===== src/rtl/mux_2_1_tdm_sequencer_pkg.sv =====
// Shared types and constants for the 2:1 mux TDM sequencer.
package mux_tdm_pkg;

    typedef enum logic [1:0] {
        IDLE  = 2'd0,
        GRANT = 2'd1,
        GAP   = 2'd2
    } state_t;

    localparam int unsigned GAP_CYCLES_MAX = 3;

    // Out-of-range gap settings saturate to the longest legal gap.
    function automatic int unsigned gap_clamp(input int unsigned g);
        return (g > GAP_CYCLES_MAX) ? GAP_CYCLES_MAX : g;
    endfunction

endpackage


===== src/rtl/mux_2_1_tdm_sequencer_if.sv =====
// Request/dwell inputs and mux control outputs of the TDM sequencer.
interface mux_2_1_tdm_sequencer_if #(
    parameter int unsigned DWELL_WIDTH = 8
);
    logic                   Req_0_In;
    logic                   Req_1_In;
    logic [DWELL_WIDTH-1:0] Dwell_In;
    logic                   Select_Out;
    logic                   Enable_Out;
    logic                   Ack_0_Out;
    logic                   Ack_1_Out;
    logic                   Busy_Out;

    modport slave (
        input  Req_0_In, Req_1_In, Dwell_In,
        output Select_Out, Enable_Out, Ack_0_Out, Ack_1_Out, Busy_Out
    );

    modport master (
        output Req_0_In, Req_1_In, Dwell_In,
        input  Select_Out, Enable_Out, Ack_0_Out, Ack_1_Out, Busy_Out
    );
endinterface


===== src/rtl/mux_2_1_tdm_sequencer_rr_arbiter_2.sv =====
// Combinational two-requester round-robin arbiter.
module rr_arbiter_2 (
    input  logic [1:0] req,
    input  logic       last,
    output logic       grant_valid,
    output logic       grant_ch
);
    always_comb begin
        grant_valid = |req;
        grant_ch    = 1'b0;
        if (&req) begin
            grant_ch = ~last;
        end else if (req[1]) begin
            grant_ch = 1'b1;
        end
    end
endmodule


===== src/rtl/mux_2_1_tdm_sequencer.sv =====
// Round-robin time-sharing controller for a 2:1 mux: grant, dwell, ack, gap.
module mux_2_1_tdm_sequencer #(
    parameter int unsigned DWELL_WIDTH = 8,
    parameter int unsigned GAP_CYCLES  = 1
) (
    input  logic                    Clock_In,
    input  logic                    Reset_In,
    mux_2_1_tdm_sequencer_if.slave  bus
);
    import mux_tdm_pkg::*;

    localparam logic [1:0]             GAP_LOAD  = 2'(gap_clamp(GAP_CYCLES));
    localparam logic [1:0]             ABORT_GAP = (GAP_LOAD == 2'd0) ? 2'd1 : GAP_LOAD;
    localparam logic [DWELL_WIDTH-1:0] CNT_ONE   = DWELL_WIDTH'(1);
    localparam logic [DWELL_WIDTH-1:0] CNT_TWO   = DWELL_WIDTH'(2);

    state_t                 state;
    logic                   sel;
    logic                   en;
    logic                   ack_0;
    logic                   ack_1;
    logic                   busy;
    logic                   last;
    logic [DWELL_WIDTH-1:0] cnt;
    logic [1:0]             gap_cnt;

    logic                   grant_valid;
    logic                   grant_ch;
    logic                   granted_req;
    logic                   arb_point;
    logic [DWELL_WIDTH-1:0] dwell_eff;

    rr_arbiter_2 u_arb (
        .req         ({bus.Req_1_In, bus.Req_0_In}),
        .last        (last),
        .grant_valid (grant_valid),
        .grant_ch    (grant_ch)
    );

    always_comb begin
        granted_req = sel ? bus.Req_1_In : bus.Req_0_In;
        dwell_eff   = (bus.Dwell_In == '0) ? CNT_ONE : bus.Dwell_In;
        arb_point   = (state == IDLE)
                   || (state == GAP && gap_cnt == 2'd1)
                   || (state == GRANT && cnt == CNT_ONE && GAP_LOAD == 2'd0);
    end

    // Ack and last-served are set one edge early so the ack lands in the final
    // enabled cycle and a zero-gap re-arbitration already sees the new owner.
    always_ff @(posedge Clock_In or posedge Reset_In) begin
        if (Reset_In) begin
            state   <= IDLE;
            sel     <= 1'b0;
            en      <= 1'b0;
            ack_0   <= 1'b0;
            ack_1   <= 1'b0;
            busy    <= 1'b0;
            last    <= 1'b1;
            cnt     <= '0;
            gap_cnt <= '0;
        end else begin
            ack_0 <= 1'b0;
            ack_1 <= 1'b0;
            if (arb_point) begin
                if (grant_valid) begin
                    state <= GRANT;
                    sel   <= grant_ch;
                    en    <= 1'b1;
                    busy  <= 1'b1;
                    cnt   <= dwell_eff;
                    if (dwell_eff == CNT_ONE) begin
                        ack_0 <= ~grant_ch;
                        ack_1 <= grant_ch;
                        last  <= grant_ch;
                    end
                end else begin
                    state <= IDLE;
                    en    <= 1'b0;
                    busy  <= 1'b0;
                end
            end else begin
                case (state)
                    GRANT: begin
                        if (cnt == CNT_ONE) begin
                            state   <= GAP;
                            en      <= 1'b0;
                            gap_cnt <= GAP_LOAD;
                        end else if (!granted_req) begin
                            state   <= GAP;
                            en      <= 1'b0;
                            gap_cnt <= ABORT_GAP;
                        end else begin
                            cnt <= cnt - CNT_ONE;
                            if (cnt == CNT_TWO) begin
                                ack_0 <= ~sel;
                                ack_1 <= sel;
                                last  <= sel;
                            end
                        end
                    end
                    GAP: begin
                        gap_cnt <= gap_cnt - 2'd1;
                    end
                    default: ;
                endcase
            end
        end
    end

    assign bus.Select_Out = sel;
    assign bus.Enable_Out = en;
    assign bus.Ack_0_Out  = ack_0;
    assign bus.Ack_1_Out  = ack_1;
    assign bus.Busy_Out   = busy;

endmodule


===== src/flat_wrapper.sv =====
// flat-port wrapper written by rule: the top's interface ports become plain ports
module mux_2_1_tdm_sequencer_flat import mux_tdm_pkg::*;
#(
    parameter int unsigned DWELL_WIDTH = 8,
    parameter int unsigned GAP_CYCLES  = 1
)
  (Clock_In, Reset_In, bus_Req_0_In, bus_Req_1_In, bus_Dwell_In, bus_Select_Out, bus_Enable_Out, bus_Ack_0_Out, bus_Ack_1_Out, bus_Busy_Out);
  mux_2_1_tdm_sequencer_if #(.DWELL_WIDTH(DWELL_WIDTH)) bus_i ();
  input  logic Clock_In;
  input  logic Reset_In;
  input wire logic [$bits(bus_i.Req_0_In)-1:0] bus_Req_0_In;
  input wire logic [$bits(bus_i.Req_1_In)-1:0] bus_Req_1_In;
  input wire logic [$bits(bus_i.Dwell_In)-1:0] bus_Dwell_In;
  output wire logic [$bits(bus_i.Select_Out)-1:0] bus_Select_Out;
  output wire logic [$bits(bus_i.Enable_Out)-1:0] bus_Enable_Out;
  output wire logic [$bits(bus_i.Ack_0_Out)-1:0] bus_Ack_0_Out;
  output wire logic [$bits(bus_i.Ack_1_Out)-1:0] bus_Ack_1_Out;
  output wire logic [$bits(bus_i.Busy_Out)-1:0] bus_Busy_Out;
  assign bus_i.Req_0_In = bus_Req_0_In;
  assign bus_i.Req_1_In = bus_Req_1_In;
  assign bus_i.Dwell_In = bus_Dwell_In;
  assign bus_Select_Out = bus_i.Select_Out;
  assign bus_Enable_Out = bus_i.Enable_Out;
  assign bus_Ack_0_Out = bus_i.Ack_0_Out;
  assign bus_Ack_1_Out = bus_i.Ack_1_Out;
  assign bus_Busy_Out = bus_i.Busy_Out;
  mux_2_1_tdm_sequencer #(.DWELL_WIDTH(DWELL_WIDTH), .GAP_CYCLES(GAP_CYCLES)) u_core (.Clock_In(Clock_In), .Reset_In(Reset_In), .bus(bus_i));
endmodule

===== config.mk =====
export PLATFORM = asap7
export DESIGN_NAME = mux_2_1_tdm_sequencer_flat
export DESIGN_NICKNAME = d
export VERILOG_FILES = /design/src/rtl/mux_2_1_tdm_sequencer_pkg.sv /design/src/rtl/mux_2_1_tdm_sequencer_if.sv /design/src/rtl/mux_2_1_tdm_sequencer_rr_arbiter_2.sv /design/src/rtl/mux_2_1_tdm_sequencer.sv /design/src/flat_wrapper.sv
export SDC_FILE = /design/constraint.sdc
export NUM_CORES = 1
export LEC_CHECK = 0
export BUFFER_PORTS_ARGS = -buffer_cell BUFx2_ASAP7_75t_R
export CORE_ASPECT_RATIO = 1.25
export CORE_MARGIN = 1
export CORE_UTILIZATION = 60
export CORNER = BC
export DETAILED_ROUTE_END_ITERATION = 6
export PLACE_DENSITY_LB_ADDON = 0.3
export SLEW_MARGIN = 0
export SYNTH_ARGS = -nofsm -noshare
export SYNTH_HDL_FRONTEND = slang
export SYNTH_HIERARCHICAL = 1
export SYNTH_MINIMUM_KEEP_SIZE = 0
export SYNTH_SLANG_ARGS = --single-unit
export TNS_END_PERCENT = 5

===== constraint.sdc =====
# times in ps, capacitances in fF
create_clock -name Clock_In -period 340 [get_ports Clock_In]
set_input_delay 34 -clock Clock_In [delete_from_list [all_inputs] [get_ports Clock_In]]
set_output_delay 34 -clock Clock_In [all_outputs]
set_load 2 [all_outputs]

Yosys cells after proc, flatten, opt, wreduce, memory -nomap -nowiden

Cells that the tools add are included.

Reductions and logical operators: 15
Muxes and demuxes: 43
Bitwise operators: 4
Eq/ne operators: 11
$add $sub $neg: 2

Operator list:

| operator            | number |
|---|---|
| $mux 8              | 6 |
| $mux 1              | 30 |
| $eq 8x1->1 const B  | 2 |
| $mux 2              | 6 |
| $eq 8x2->1 const B  | 1 |
| $logic_not 8->1     | 1 |
| $reduce_bool 2->1   | 4 |
| $sub 8x1->8 const B | 1 |
| $ne 3x3->1 const B  | 2 |
| $reduce_and 2->1    | 3 |
| $reduce_and 6->1    | 1 |
| $eq 2x1->1 const B  | 2 |
| $ne 2x1->1 const B  | 2 |
| $not 1->1           | 4 |
| $pmux 2 s2          | 1 |
| $reduce_and 4->1    | 1 |
| $reduce_and 3->1    | 1 |
| $eq 2x2->1 const B  | 1 |
| $logic_not 2->1     | 1 |
| $ne 2x2->1 const B  | 1 |
| $reduce_or 2->1     | 1 |
| $sub 2x1->2 const B | 1 |
| $logic_and 1x1->1   | 1 |
| $logic_or 1x1->1    | 1 |

Output and inout bits: 5
Register bits after elaboration: 18
Input port bits: 12
Word-level logic and storage cells: 84

Logic depth before layout (Yosys ltp)

Gate-level depths: netlist (run 1).

Word-level depth: 6
Depth in mapped cells: 7
Depth with buffers taken out: 6

Hierarchy

The synthesis (run 1) kept the hierarchy.

By module, submodules not included:

| module                | area an instance (um^2) | cells each | times used | sequential area each (um^2) |
|---|---|---|---|---|
| mux_2_1_tdm_sequencer | 15.965                  | 119        | 1          | 6.444 |
| rr_arbiter_2          | 0.262                   | 3          | 1          | 0.000 |

Worst setup path before layout (run 1)

No wires, ideal clock.

Kind: register to register
Start point: reg u_core.cnt[4]
End point: reg u_core.cnt[2]
Cell stages (with the launch flop): 7
Period minus slack after synthesis: 194.0 ps
Required time: 325.3 ps
Path buffers: 1
Library setup time: 14.7 ps
Arrival: 179.3 ps
Slack: 146.0 ps
Path through: DFFASRHQNx1 > AND4x1 > AND5x2 > OAI21x1 > BUFx3 > AOI21x1 > AO21x1

Longest elaborated chain between the ends: 3

Ends and longest elaborated chain:

| element                    | line                        | RTL |
|---|---|---|
| start, declared            | mux_2_1_tdm_sequencer.sv:24 | `logic [DWELL_WIDTH-1:0] cnt;` |
| start signal, assigned     | mux_2_1_tdm_sequencer.sv:70 | `cnt <= dwell_eff;` |
| start signal, assigned     | mux_2_1_tdm_sequencer.sv:93 | `cnt <= cnt - CNT_ONE;` |
| $eq 8x1->1                 | --                          |  |
| $ne 2x1->1 (no line)       | --                          |  |
| $reduce_and 4->1 (no line) | --                          |  |

No other way between the ends.
A chain may end at the register's enable or synchronous reset.

Worst setup path in the final report (run 1)

Start point: reg u_core.state[1]
End point: reg u_core.cnt[0]

Longest elaborated chain between the ends: 5
Elaborated cells on any way between the ends: 11
Classes of those cells: eq/ne (4); mux (1); reduce/logical (6)

Ends and longest elaborated chain:

| element                                                   | line                        | RTL |
|---|---|---|
| start, declared                                           | mux_2_1_tdm_sequencer.sv:17 | `state_t state;` |
| start signal, assigned                                    | mux_2_1_tdm_sequencer.sv:52 | `state <= IDLE;` |
| start signal, assigned                                    | mux_2_1_tdm_sequencer.sv:66 | `state <= GRANT;` |
| start signal, assigned                                    | mux_2_1_tdm_sequencer.sv:77 | `state <= IDLE;` |
| $eq 2x2->1                                                | mux_2_1_tdm_sequencer.sv:44 | `\|\| (state == GAP && gap_cnt == 2'd1)` |
| $logic_and 1x1->1                                         | mux_2_1_tdm_sequencer.sv:44 |  |
| $logic_or 1x1->1                                          | mux_2_1_tdm_sequencer.sv:44 |  |
| $ne 2x1->1 (no line) or $reduce_bool 2->1 (tied branches) | --                          |  |
| $reduce_and 4->1 (no line)                                | --                          |  |

Parallel ways exist; a longest one is shown, timed or not.

==> run summary, run 1 <==
H-Tree Depth = 1
Total GRT Usage = 7.29%
PwrDens = 23700 nW/um^2
Placed insts = 190
DR vias = 1231
Clock Pin Slew Worst Setup and Hold Paths = 21 ps
Buf/Inv on CP = 0
Seq/Total Area, Yosys = 39.7%
Port buffer count = 16
Pleak = 8.44 nW
Worst slew margin = 65.5%
Placer Congestion = 0.542
Worst skew pair latency = 32 ps
Post-synthesis async set-or-reset flop share = 100%
Core area = 26.0 um^2
# diodes = 0
Die width = 6.65 um
Max incr delay on CP = 62 ps
Post-route clock skew = 2.49 ps
Largest net degree at the start of global routing = 18
Area contributors post-synth = DFFASRHQNx1, AO21x1, AOI21x1, OA21x2, OAI21x1
Longest Clk Path Bufs = 2
Tmin final = 256 ps
Nets = 165
CTS sink cnt = 17
RSZ-0062 raised after global routing = false
Cts bufs inserted = 3
Cts hold-fix bufs = 0
Pins Over Slew Limit = 0
I/O pins = 17
Clock root buffer = BUFx2
Slowest cell on crit path = DFFASRHQNx1
Die area = 52.0 um^2
Avg Vias per Cell = 6.35
Row cnt = 21
Number of global-route vias before repair = 1151
Post-route DRC = 0
DR WL/cell = 1.50 um
Seq cells post-synth = 17
Area Overhead vs Synth = 17.8%
Worst VDD drop = 9.50 mV
First-pass GRT wire length = 487 um
CP Launch Type = flip-flop
Setup_tns = 0 ps
F_max = 3910 MHz
Cells along the critical path = AO21x1 -> NAND2x2 -> OAI21x1 -> OA211x2 -> OR3x1
Routed Antenna Nets = 0
Initial core utilization = 62.4%
Worst-margin pin slew = 110 ps
Endpoints failing setup = 0
Yosys top cell area share = 39.7%
TritonRoute pass-1 iters = 2
Die Y = 7.81 um
Post-CTS setup buffer count = 0
Hold Path Class = input port to asynchronous set/reset pin
Crit share post-route = 75.3%
Layout cell share with drive strength beyond 1 = 27.0%
Post-Route WL = 291 um
Synth unique cells = 26
Worst Path Required = 369 ps
Max Cap Viol = 0
Synth warn = 34
Synth area leader = DFFASRHQNx1
Gr ovfl total = 0
Syn Inst Count = 122
Outcome = complete, no violations
Mapped cell area = 16.2 um^2
DRT iter0 DRCs = 40
Post-cts sizing count = 0
Kind of critical path = flip-flop to flip-flop
Cell family with most CP delay = compound AO/OA/AOI/OAI gates
Final Hold Fails = 0
Power, Total = 0.453 mW
Avg Cell Area, Syn = 0.133 um^2
TritonCTS clock tree = done
Hpwl dp = 234 um
Arr. time, crit path = 285 ps
Endpoint class of the critical path = flip-flop
Crit path max fanout = 17
Finished Layout Cells = 194
Post-layout util = 73.4%
Main synth FF type = DFFASRHQNx1
cell usage after synthesis, types with 4 or more instances:
cell         count
AND2x2           6
AND3x1           7
AO21x1          19
AO32x1           5
AOI21x1          8
BUFx3            4
DFFASRHQNx1     17
INVx1           15
NOR2x1           4
OA21x2           7
OAI21x1          6
layout by cell type, fill, tap and decap left out, types with 4 or more instances in the layout:
| cell | instances |
|---|---|
| BUFx2 | 20 |
| AO21x1 | 19 |
| DFFASRHQNx1 | 17 |
| TIEHIx1 | 17 |
| INVx1 | 15 |
| AOI21x1 | 8 |
| AND3x1 | 7 |
| OA21x2 | 7 |
| AND2x2 | 6 |
| OAI21x1 | 6 |
| AO32x1 | 5 |
| NOR2x1 | 4 |
through the flow:
stage / worst slack, ps / instance area, um^2 / hold WS [ps]
after floorplan: 146 / 16.9 / 36.9
after global placement: 97.2 / 18.8 / 39.5
after detailed placement: 92.7 / 18.8 / 39.4
after CTS: 88.4 / 19.1 / 22.3
after global routing: 79.1 / 19.1 / 24.6
final: 84.0 / 19.1 / 21.3
layer usage:
layer  up-vias  global-route usage (%)  routed length [um]
M7           -                       0                   0
M6           0                       0                   0
M5           0                    1.91                   6
M4          12                    2.49                  30
M3          71                    16.1                 155
M2         670                    15.0                  98
M1         478                       -                   -
logic make-up after synthesis:
group	synth area share (%)
AOI/OAI and AO/OA	33.4
and+or+nand+nor	18.8
buffers and inverters	7.82
DFF	39.7
other	0.270
area by class of cell:
| class | count | area, um^2 |
|---|---|---|
| tie cells | 17 | 0.744 |
| inverters | 17 | 0.773 |
| clock buffers | 4 | 0.292 |
| flip-flops and latches | 17 | 6.44 |
| multi-input cells | 81 | 8.47 |
| repair buffers | 16 | 1.17 |
| well taps | 42 | 1.22 |
| fillers | 150 | 6.91 |
path summary, 6_finish.rpt:
kind | depth (start not counted) | slack (ps) | from | to
max | 5 | 84 | u_core/state[1]$_DFFE_PP0P_ | u_core/cnt[0]$_DFFE_PP0P_
min | 2 | 21 | Reset_In | u_core/gap_cnt[1]$_DFFE_PP0P_
max reg2reg | 5 | 84 | u_core/state[1]$_DFFE_PP0P_ | u_core/cnt[0]$_DFFE_PP0P_
min reg2reg | 1 | 39 | u_core/bus.Busy_Out$_DFFE_PP0P_ | u_core/bus.Busy_Out$_DFFE_PP0P_
max in group asynchronous | 2 | 273 | Reset_In | u_core/last$_DFFE_PP1P_
min in group Clock_In | 3 | 27 | bus_Req_0_In | u_core/bus.Select_Out$_DFFE_PP0P_
report_power, final:
part	internal, mW	switching [mW]
Combinational	0.120	0.129
Sequential	0.114	0.0515
Clock	0.0157	0.0226
Total	0.250	0.203
sequential cells by signal (all words and copies together), names as in the netlist:
| signal | count |
|---|---|
| u_core/last | 1 |
| u_core/bus.Select_Out | 1 |
| u_core/bus.Enable_Out | 1 |
| u_core/bus.Busy_Out | 1 |
| u_core/bus.Ack_1_Out | 1 |
| u_core/bus.Ack_0_Out | 1 |
| u_core/gap_cnt | 2 |
| u_core/cnt | 8 |
| u_core/state | 1 |
No activity file was read; power rests on OpenSTA's default activity.
==> run 2, diff against run 1 <==
ABC_AREA = 1   (was unset)
CORE_UTILIZATION = 52   (was 60)
clock period = 220 ps   (was 340 ps; I/O delays follow)
==> run 2 against run 1 <==
Effect of this change: synthesized cell count rose by 25%; clock power up 61%; register-to-register slack got worse by 68 ps; critical path depth up 1.
==> run summary, run 2 <==
Initial core utilization = 54.3%
Routed Antenna Nets = 0
Hpwl dp = 258 um
TritonRoute pass-1 iters = 2
Mapped cell area = 18.6 um^2
Core area = 34.3 um^2
I/O pins = 17
DR vias = 1299
Synth unique cells = 24
Slowest cell on crit path = DFFASRHQNx1
Die Y = 8.69 um
Avg Vias per Cell = 5.48
# diodes = 0
Cts bufs inserted = 3
Largest registers = u_core/cnt x8, u_core/gap_cnt x2
DR WL/cell = 1.32 um
Cts hold-fix bufs = 0
Yosys top cell area share = 34.6%
Post-layout util = 64.5%
Total GRT Usage = 6.69%
Design area = 22.1 um^2
Post-Route WL = 312 um
Post-CTS setup buffer count = 0
Syn Inst Count = 153
Cells along the critical path = AOI21x1 -> NOR2x1 -> INVx1 -> AND3x1 -> NOR2x1 -> OAI21x1
Cell family with most CP delay = flip-flops
Avg Cell Area, Syn = 0.122 um^2
Pleak = 10.7 nW
Area contributors post-synth = DFFASRHQNx1, NAND2x1, NOR2x1, OAI21x1, AOI21x1
Final Hold Fails = 0
H-Tree Depth = 1
Grt M2 use = 12.5%
Placer Congestion = 0.516
PwrDens = 38600 nW/um^2
Placed cell area = 21.8 um^2
Gr ovfl total = 0
RSZ-0062 raised after global routing = false
CP most frequent cell = NOR2x1
Hold Path Class = input port to flip-flop
Crit path max fanout = 12
Worst skew pair latency = 33 ps
Die area = 63.8 um^2
Tmin final = 204 ps
Routing usage on M3 = 15.0%
Outcome = complete, no violations
First-pass GRT wire length = 540 um
Worst Path Required = 242 ps
Worst-margin pin slew = 111 ps
Register bank with the most flops = u_core/cnt
Worst slew margin = 65.4%
Seq/Total Area, Yosys = 34.6%
Crit share post-route = 92.6%
Synth cell count leaders = NAND2x1, INVx1, NOR2x1
Number of global-route vias before repair = 1294
TritonCTS clock tree = done
Largest net degree at the start of global routing = 18
Synth warn = 34
F_max = 4910 MHz
Port buffer count = 16
Clock Pin Slew Worst Setup and Hold Paths = 22 ps
Row cnt = 24
Area Overhead vs Synth = 18.8%
Endpoints failing setup = 0
Nets = 202
Die width = 7.35 um
Post-route clock skew = 2.32 ps
CP Launch Type = flip-flop
Main synth FF type = DFFASRHQNx1
Seq cells post-synth = 17
DRT iter0 DRCs = 15
Post-cts sizing count = 0
Commonest non-fill, non-tap cell in the layout = NAND2x1
M4 usage = 1.97%
Max Cap Viol = 0
Longest Clk Path Bufs = 2
Pins Over Slew Limit = 0
Power, Total = 0.854 mW
Synth area leader = DFFASRHQNx1
Max incr delay on CP = 55 ps
Setup_tns = 0 ps
Worst VDD drop = 12.6 mV
Most common cell in the synthesized netlist = NAND2x1
Endpoint class of the critical path = flip-flop
Most frequent cells in the layout = NAND2x1, INVx1, NOR2x1, BUFx2
Post-synthesis async set-or-reset flop share = 100%
Kind of critical path = flip-flop to flip-flop
Layout cell share with drive strength beyond 1 = 24.3%
Buf/Inv on CP = 1
Max reg flops = 8
Post-route DRC = 0
Clock root buffer = BUFx2
Layout filler cell count = 199
CTS sink cnt = 17
Busiest grt layer = M3
Arr. time, crit path = 226 ps
-- run 2: layout make-up --
class                   count  area [um^2]  area share [%]
multi-input cells         104         10.5            47.4
flip-flops and latches     17         6.44            29.2
repair buffers             19         1.43            6.46
well taps                  48         1.40            6.33
inverters                  28         1.31            5.94
tie cells                  17        0.744            3.36
clock buffers               4        0.292            1.32
-- run 2: worst paths after layout --
path                                                        to  slack, ps  depth (start not counted)                         from
min in group asynchronous       u_core/bus.Ack_1_Out$_DFF_PP0_         10                          2                     Reset_In
worst min-delay path                 u_core/cnt[2]$_DFFE_PP0P_          1                          3              bus_Dwell_In[2]
worst min register to register         u_core/last$_DFFE_PP1P_         38                          1      u_core/last$_DFFE_PP1P_
worst max-delay path                 u_core/cnt[1]$_DFFE_PP0P_         16                          6  u_core/state[1]$_DFFE_PP0P_
max in group asynchronous              u_core/last$_DFFE_PP1P_        162                          2                     Reset_In
worst max register to register       u_core/cnt[1]$_DFFE_PP0P_         16                          6  u_core/state[1]$_DFFE_PP0P_
-- run 2: tightest hold or removal path, delay by kind of cell --
kind	cells	cell delay, ps
compound gates	2	15
buf+inv	1	12
-- run 2: cell families after synthesis --
family | Yosys count | share of synthesized area [%]
compound gates | 31 | 18.8
xor+xnor | 1 | 0.862
buf+inv | 31 | 8.78
flops | 17 | 34.6
other cells | 1 | 0.235
simple gates | 72 | 36.7
-- run 2: power breakdown --
| group | total, mW | internal [mW] | leakage (nW) | switching (mW) |
|---|---|---|---|---|
| Sequential | 0.255 | 0.186 | 1.97 | 0.0699 |
| Combinational | 0.537 | 0.207 | 8.56 | 0.329 |
| Clock | 0.0616 | 0.0243 | 0.174 | 0.0373 |
-- run 2: metrics by stage --
stage                     worst slack (ps)  hold slack (ps)  instances
after detailed placement              20.7             38.1        233
after global routing                  11.6             2.15        237
after CTS                             18.3            0.942        237
after global placement                24.0             37.8        233
final                                 16.2             1.38        237
after floorplan                       38.9             25.5        169
-- run 2: metal layers --
| metal | routed length [um] | share of wire (%) |
|---|---|---|
| M2 | 98 | 31 |
| M3 | 179 | 57 |
| M4 | 22 | 7.1 |
| M5 | 11 | 3.5 |
| M6 | 0 | 0 |
| M7 | 0 | 0 |
